**config.mk**
```make
export PLATFORM = ihp-sg13g2
export DESIGN_NAME = sipo_rx
export DESIGN_NICKNAME = d
export VERILOG_FILES = /design/src/rtl/sipo_rx.sv
export SDC_FILE = /design/constraint.sdc
export NUM_CORES = 1
export LEC_CHECK = 0
export BUFFER_PORTS_ARGS = -buffer_cell sg13g2_buf_2
export CELL_PAD_IN_SITES_DETAIL_PLACEMENT = 1
export CELL_PAD_IN_SITES_GLOBAL_PLACEMENT = 2
export CORE_AREA = 22 22 85 88
export CTS_CLUSTER_DIAMETER = 80
export CTS_CLUSTER_SIZE = 8
export DETAILED_ROUTE_END_ITERATION = 10
export DIE_AREA = 0 0 107 110
export PLACE_DENSITY_LB_ADDON = 0.1
export SLEW_MARGIN = 20
export SYNTH_ARGS = -nofsm -noshare
export SYNTH_HDL_FRONTEND = slang
export SYNTH_SLANG_ARGS = --single-unit
```
**constraint.sdc**
```tcl
create_clock -name clk -period 1.1 [get_ports clk]
set_input_delay 0.055 -clock clk [delete_from_list [all_inputs] [get_ports clk]]
set_output_delay 0.055 -clock clk [all_outputs]
set_load 0.02 [all_outputs]
```
**src/rtl/sipo_rx.sv**
```systemverilog
// sipo_rx: serial-in, parallel-out receiver for the serial shift link.
// Collects WIDTH qualified serial bits into a word and presents it on a
// parallel output with a valid/ready handshake. One completed word is held
// while the next word shifts in; a word that cannot be delivered is dropped
// and recorded in a sticky overrun flag.
//
// Ports:
//   clk        rising-edge clock
//   reset      synchronous, active-high reset
//   sin        serial data bit
//   sin_en     qualifies sin; a bit is captured only when high
//   flush      discards the partial word in progress
//   dout       completed parallel word
//   dout_valid dout holds an unconsumed word
//   dout_ready consumer accepts dout when dout_valid & dout_ready
//   bit_cnt    bits of the current partial word received so far
//   overrun    sticky: a completed word was dropped
//   ovr_clr    clears overrun
module sipo_rx #(
  parameter int unsigned WIDTH     = 4,
  parameter bit          MSB_FIRST = 1'b1
) (
  input  logic                       clk,
  input  logic                       reset,
  input  logic                       sin,
  input  logic                       sin_en,
  input  logic                       flush,
  output logic [WIDTH-1:0]           dout,
  output logic                       dout_valid,
  input  logic                       dout_ready,
  output logic [$clog2(WIDTH+1)-1:0] bit_cnt,
  output logic                       overrun,
  input  logic                       ovr_clr
);

  localparam int unsigned CW = $clog2(WIDTH + 1);
  localparam logic [CW-1:0] CNT_LAST = CW'(WIDTH - 1);

  logic [WIDTH-1:0] shift_q, shift_d;
  logic [CW-1:0]    cnt_q, cnt_d;
  logic [WIDTH-1:0] dout_q, dout_d;
  logic             valid_q, valid_d;
  logic             ovr_q, ovr_d;

  logic [WIDTH-1:0] shifted;
  logic             capture;
  logic             complete;
  logic             accept;

  // Shift register with the current sin already inserted; on the completion
  // edge this is the full word.
  always_comb begin
    shifted = '0;
    if (MSB_FIRST) begin
      shifted = {shift_q[WIDTH-2:0], sin};
    end else begin
      shifted = {sin, shift_q[WIDTH-1:1]};
    end
  end

  assign capture  = sin_en && !flush;
  assign complete = capture && (cnt_q == CNT_LAST);
  assign accept   = !valid_q || dout_ready;

  always_comb begin
    shift_d = shift_q;
    cnt_d   = cnt_q;
    dout_d  = dout_q;
    valid_d = valid_q;
    ovr_d   = ovr_q;

    if (flush) begin
      shift_d = '0;
      cnt_d   = '0;
    end else if (sin_en) begin
      if (complete) begin
        shift_d = '0;
        cnt_d   = '0;
      end else begin
        shift_d = shifted;
        cnt_d   = cnt_q + CW'(1);
      end
    end

    // A completion into a busy output drops the word; a completion into a
    // free (or simultaneously consumed) output replaces it with no bubble.
    if (complete && accept) begin
      dout_d  = shifted;
      valid_d = 1'b1;
    end else if (valid_q && dout_ready) begin
      valid_d = 1'b0;
    end

    // Set beats clear when both happen on the same edge.
    if (complete && !accept) begin
      ovr_d = 1'b1;
    end else if (ovr_clr) begin
      ovr_d = 1'b0;
    end
  end

  always_ff @(posedge clk) begin
    if (reset) begin
      shift_q <= '0;
      cnt_q   <= '0;
      dout_q  <= '0;
      valid_q <= 1'b0;
      ovr_q   <= 1'b0;
    end else begin
      shift_q <= shift_d;
      cnt_q   <= cnt_d;
      dout_q  <= dout_d;
      valid_q <= valid_d;
      ovr_q   <= ovr_d;
    end
  end

  assign dout       = dout_q;
  assign dout_valid = valid_q;
  assign bit_cnt    = cnt_q;
  assign overrun    = ovr_q;

endmodule

```
==> impl_metrics.csv, run 1 <==
group,metric,value,unit
outcome,status,"completed",
routing,drtPass1Iterations,2,
routing,routed_wl,1.83,mm
final_layout,layout-drive-gt1-share,0.238,
final_layout,layout.nets,93,
synth,yosysWarnings,1,
hold_path,min_from,"reset",
clock_network,ctsHoldBuffers,0,
clock_network,postCtsSetupRepairBufs,0,
critical_path,r2r_start,"bit_cnt[0]",
synth,yosys.area_share.simple,0.266,
critical_path,crit_path_end_kind,"flip-flop",
synth,ys_types,21,
final_layout,final_cell_mix,"buf_2 (18), dfrbpq_1 (12), tiehi (12), nor2b_1 (9)",
floorplanning,die_h,110,um
synth,synth.cell_area,0.00105,mm2
flow_run,cap_violations,0,
hold_path,worstHoldPathCells,2,
clock_network,cts_resized,0,
grt,grt_overflow,0,
critical_path,r2r-end,"dout[2]",
clock_network,cts_buffers,3,
floorplanning,coreArea,0.00404,mm2
clock_network,cts_tree,"built",
placed_design,portBuffers,15,
grt,antenna_found_initial,0,
critical_path,crit_family,"simple AND/OR/NAND/NOR gates",
final_layout,final_common_cell,"buf_2",
critical_path,startpoint_type,"flip-flop",
sta,max_freq,1.02,GHz
routing,wl_metal4,0,um
clock_network,cts_sinks,12,
critical_path,required,1.16,ns
floorplanning,die_w,107,um
hold_path,hp-class,"in -> reg",
floorplanning,io_pins,16,
pwr,p_leak,0.168,uW
routing,ant_nets,0,
sta,finalSetupViolCount,0,
critical_path,cp.arrival,1.04,ns
critical_path,crit_path_max_fanout,4,
critical_path,worstRegToRegCells,3,
routing,drc,0,
clock_network,clockBufferDepth,2,
grt,grt.total_usage,0.0236,
synth,synthMuxAreaShare,0.0690,
synth,synthXorXnorAreaFrac,0.0276,
sta,setup_tns,0,ns
floorplanning,die_area,0.0118,mm2
synth,synth_compound_area_frac,0.0431,
clock_network,htreeDepth,1,
clock_network,cts.clk_slew.worst_paths,0.07,ns
sta,hold_viol_final,0,
placed_design,hpwlAfterDp,1.48,mm
synth,avgSynthCellArea,19.9,um2
critical_path,worst-setup-path-type,"reg -> reg",
routing,initialDrtViolationCount,20,
grt,first_global_vias,476,
hold_path,hold-path-endpoint,"overrun",
sta,slew_headroom,0.889,
critical_path,r2r_setup_slack,0.12,ns
routing,vias_per_cell,5.05,
pwr,p_total,772,uW
placed_design,gp_congestion,0.470,
final_layout,antenna_cells,0,
synth,syn_inst,53,
sta,period_share,0.887,
synth,synth-seq-cells,12,
pwr,p_per_area,597,mW/mm2
clock_network,clock-root-buffer,"buf_2",
sta,period_needed,0.976,ns
critical_path,worst_path_largest_cell_delay,0.28,ns
final_layout,syn_to_final_growth,22.9,%
grt,grt_max_degree,9,
routing,wl_metal2,993,um
sta,rsz0062_at_grt,"false",
routing,wire_per_inst,21.8,um
pwr,max-vdd-ir-drop,2050,uV
grt,grt_pass1_wl,2.88,mm
floorplanning,num_tap_cells,0,
floorplanning,start_util,0.260,
critical_path,critPathSlowestCell,"nor4_2",
synth,seq_area_frac_synth,0.559,
sta,finalClockSkew,0.00115,ns
synth,synth_comb_area_leader,"simple AND/OR/NAND/NOR gates",
critical_path,crit_chain,"nand3_1, nor4_2, mux2_1",
clock_network,worstSkewPairLatency,0.17,ns
floorplanning,num_rows,17,
sta,drv_fanout,0,
sta,slew_viol_final,0,
critical_path,path_buf_inv,0,
routing,metal3WireLength,837,um
routing,via_count,424,
sta,worstMarginPinSlew,0.278,ns
==> Yosys cell counts <==
| cell | n | area, um2 |
|---|---|---|
| a21oi_1 | 2 | 18.1 |
| buf_8 | 1 | 23.6 |
| nor2_1 | 1 | 7.26 |
| dfrbpq_1 | 12 | 588 |
| or4_1 | 1 | 14.5 |
| tiehi | 1 | 7.26 |
| buf_1 | 1 | 7.26 |
| nand3b_1 | 3 | 38.1 |
| nand2_1 | 1 | 7.26 |
| nor4_2 | 1 | 21.8 |
| nand3_1 | 4 | 36.3 |
| mux2_1 | 4 | 72.6 |
| o21ai_1 | 3 | 27.2 |
| and3_1 | 1 | 12.7 |
| nor2b_1 | 9 | 81.6 |
| or3_2 | 1 | 14.5 |
| xor2_1 | 1 | 14.5 |
| and2_1 | 2 | 18.1 |
| nand2b_1 | 2 | 18.1 |
| xnor2_1 | 1 | 14.5 |
| nor3_1 | 1 | 9.07 |
==> cell families (layout without fill, tap and decap cells) <==
group	Yosys count	after routing
simple gates	27	27
other cells	1	12
flops	12	12
buf+inv	2	22
xor+xnor	2	2
compound gates	5	5
mux	4	4
==> worst max-delay path by stage <==
stage / from / end / slack (ns) / cells past startpoint
5_1_grt: bit_cnt[0] / dout[2] / 0.03 / 3
2_1_floorplan: bit_cnt[0] / dout[0] / 0.10 / 3
6_report: bit_cnt[0] / dout[2] / 0.12 / 3
3_5_place_dp: bit_cnt[0] / dout[2] / 0.12 / 3
4_1_cts: bit_cnt[0] / dout[2] / 0.11 / 3
3_3_place_gp: bit_cnt[0] / dout[0] / 0.17 / 3
==> per-stage QoR <==
step	hold slack (ns)	setup WS [ns]	area [um2]	cells	util
6_report	0.0145	0.124	1290	84	0.320
5_1_grt	0.0119	0.0344	1290	84	0.320
4_1_cts	0.00982	0.106	1290	84	0.320
3_5_place_dp	0.202	0.123	1270	81	0.313
3_3_place_gp	0.203	0.166	1270	81	0.313
2_1_floorplan	0.168	0.102	1130	64	-
==> layer usage <==
metal / GRT usage / vias to the layer above / share of wire
Metal3: 0.0401 / 0 / 0.46
Metal5: 0 / - / 0
Metal1: - / 242 / -
Metal2: 0.0560 / 182 / 0.54
Metal4: 0 / 0 / 0
==> flip-flops by register name, indices dropped and copies added, names as in the netlist <==
name	flops
dout	4
bit_cnt	3
shift_q	3
dout_valid	1
overrun	1
==> where the power goes <==
part / switching [uW] / total [uW] / internal, uW
clock: 90.0 / 145 / 54.8
combinational: 20.3 / 36.1 / 15.8
sequential: 2.24 / 591 / 589
total: 113 / 772 / 659
==> worst reg2reg max path: cells and delay by family (launching register included) <==
kind | cells | stage delay [ns]
DFF | 1 | 0.23
muxes | 1 | 0.22
and+or+nand+nor | 2 | 0.42
==> final cells by class <==
| class | count | area (um2) |
|---|---|---|
| clock buffer | 3 | 27.2 |
| tie | 12 | 87.1 |
| multi-input combinational | 38 | 426 |
| sequential | 12 | 588 |
| fill | 296 | 2750 |
| timing repair buffer | 19 | 165 |
Note: power is estimated with default switching activity, not from simulation.
==> inputs of run 2 (changes only) <==
CTS_BUF_LIST = sg13g2_buf_8 sg13g2_buf_16   (was unset)
==> run 2 against run 1 <==
Against the previous run: critical path depth did not move; largest power group unchanged; total power increased by 22%; core utilization up 1.1 points; critical path type unchanged; highest routed layer is now Metal4; sequential share of layout area is 1.5 points lower; non-clock buffer count did not move; clock power up 110%; sequential power rose by 1%; maximum frequency rose by 1.3%.
==> impl_metrics.csv, run 2 (synthesis results as in run 1) <==
group,metric,value,unit
sta,finalSetupViolCount,0,
pwr,max-vdd-ir-drop,3230,uV
placed_design,gp_congestion,0.470,
placed_design,hpwlAfterDp,1.48,mm
clock_network,cts_buffers,3,
grt,grt_pass1_wl,2.88,mm
floorplanning,coreArea,0.00404,mm2
critical_path,crit_path_end_kind,"flip-flop",
floorplanning,die_h,110,um
critical_path,required,1.11,ns
placed_design,post-place-ws,0.123,ns
final_layout,fillers,295,
critical_path,crit_chain,"nand3_1, nor4_2, mux2_1",
critical_path,critPathSlowestCell,"nor4_2",
clock_network,worstSkewPairLatency,0.13,ns
floorplanning,num_tap_cells,0,
critical_path,worstRegToRegCells,3,
critical_path,r2r_start,"bit_cnt[0]",
floorplanning,num_rows,17,
final_layout,final_common_cell,"buf_2",
critical_path,worst-setup-path-type,"reg -> reg",
final_layout,antenna_cells,0,
routing,wire_per_inst,21.9,um
critical_path,cp-startpoint,"bit_cnt[0]",
critical_path,worst_path_largest_cell_delay,0.27,ns
critical_path,crit_path_max_fanout,4,
routing,drtPass1Iterations,2,
final_layout,largest_register_ffs,4,
routing,via_count,426,
sta,setup_ws,0.137,ns
clock_network,ctsHoldBuffers,0,
routing,vias_per_cell,5.07,
routing,initialDrtViolationCount,19,
sta,slew_viol_final,0,
clock_network,clock-root-buffer,"buf_8",
pwr,p_leak,0.166,uW
flow_run,cap_violations,0,
clock_network,cts_tree,"built",
sta,period_share,0.876,
routing,drc,0,
critical_path,cp.arrival,0.97,ns
sta,worstMarginPinSlew,0.274,ns
routing,metal3WireLength,829,um
grt,grt_overflow,0,
hold_path,hp-class,"in -> reg",
clock_network,cts_sinks,12,
routing,routed_wl,1.84,mm
routing,wl_metal4,11,um
grt,first_global_vias,471,
floorplanning,die_area,0.0118,mm2
sta,slew_headroom,0.891,
hold_path,min_from,"reset",
routing,ant_nets,0,
final_layout,layout.nets,93,
grt,grt_max_degree,9,
critical_path,startpoint_type,"flip-flop",
critical_path,r2r_setup_slack,0.14,ns
clock_network,postCtsSetupRepairBufs,0,
sta,hold_viol_final,0,
floorplanning,io_pins,16,
clock_network,cts_resized,0,
final_layout,layout-drive-gt1-share,0.238,
final_layout,utilization,0.331,
sta,max_freq,1.04,GHz
pwr,p_per_area,704,mW/mm2
floorplanning,start_util,0.260,
outcome,status,"completed",
sta,period_needed,0.963,ns
final_layout,final_cell_mix,"buf_2 (15), dfrbpq_1 (12), tiehi (12), nor2b_1 (9)",
critical_path,crit_family,"simple AND/OR/NAND/NOR gates",
final_layout,syn_to_final_growth,27.1,%
grt,antenna_found_initial,0,
sta,drv_fanout,0,
clock_network,clockBufferDepth,2,
grt,grt.total_usage,0.0242,
critical_path,crit_end,"dout[2]",
clock_network,htreeDepth,1,
sta,holdWs,0.0683,ns
critical_path,r2r-end,"dout[2]",
sta,setup_tns,0,ns
sta,finalClockSkew,0.000789,ns
clock_network,cts.clk_slew.worst_paths,0.03,ns
routing,wl_metal2,1.00,mm
floorplanning,die_w,107,um
critical_path,path_buf_inv,0,
sta,rsz0062_at_grt,"false",
placed_design,portBuffers,15,
critical_path,crit_cells,3,
-- run 2: worst min path at each step --
stage,endpoint,cells past startpoint,slack (ns)
6_report,overrun,2,0.07
3_5_place_dp,overrun,2,0.20
2_1_floorplan,shift_q[0],2,0.17
3_3_place_gp,overrun,2,0.20
5_1_grt,dout_valid,2,0.08
4_1_cts,overrun,2,0.06
-- run 2: final cells by class --
| cell class | instances | area (um2) | area share |
|---|---|---|---|
| clock buffers | 3 | 70.8 | 0.0529 |
| multi-input cells | 38 | 426 | 0.319 |
| flip-flops and latches | 12 | 588 | 0.440 |
| tie cells | 12 | 87.1 | 0.0651 |
| repair buffers | 19 | 165 | 0.123 |
-- run 2: power breakdown --
group	switching (uW)	total, uW	internal, uW
logic	20.4	36.2	15.8
registers	2.24	598	596
clock network	106	308	201
-- run 2: metrics by stage --
| stage | instances | cell area, um2 | total power (uW) |
|---|---|---|---|
| 2_1_floorplan | 64 | 1130 | 627 |
| 3_3_place_gp | 81 | 1270 | 640 |
| 3_5_place_dp | 81 | 1270 | 639 |
| 4_1_cts | 84 | 1340 | 955 |
| 5_1_grt | 84 | 1340 | 972 |
| 6_report | 84 | 1340 | 942 |
-- run 2: layer usage --
metal	vias to the layer above	global-route usage	part of all wire
Metal2	180	0.0596	0.54
Metal5	-	0	0
Metal4	0	0	0.0060
Metal3	2	0.0392	0.45
Metal1	244	-	-
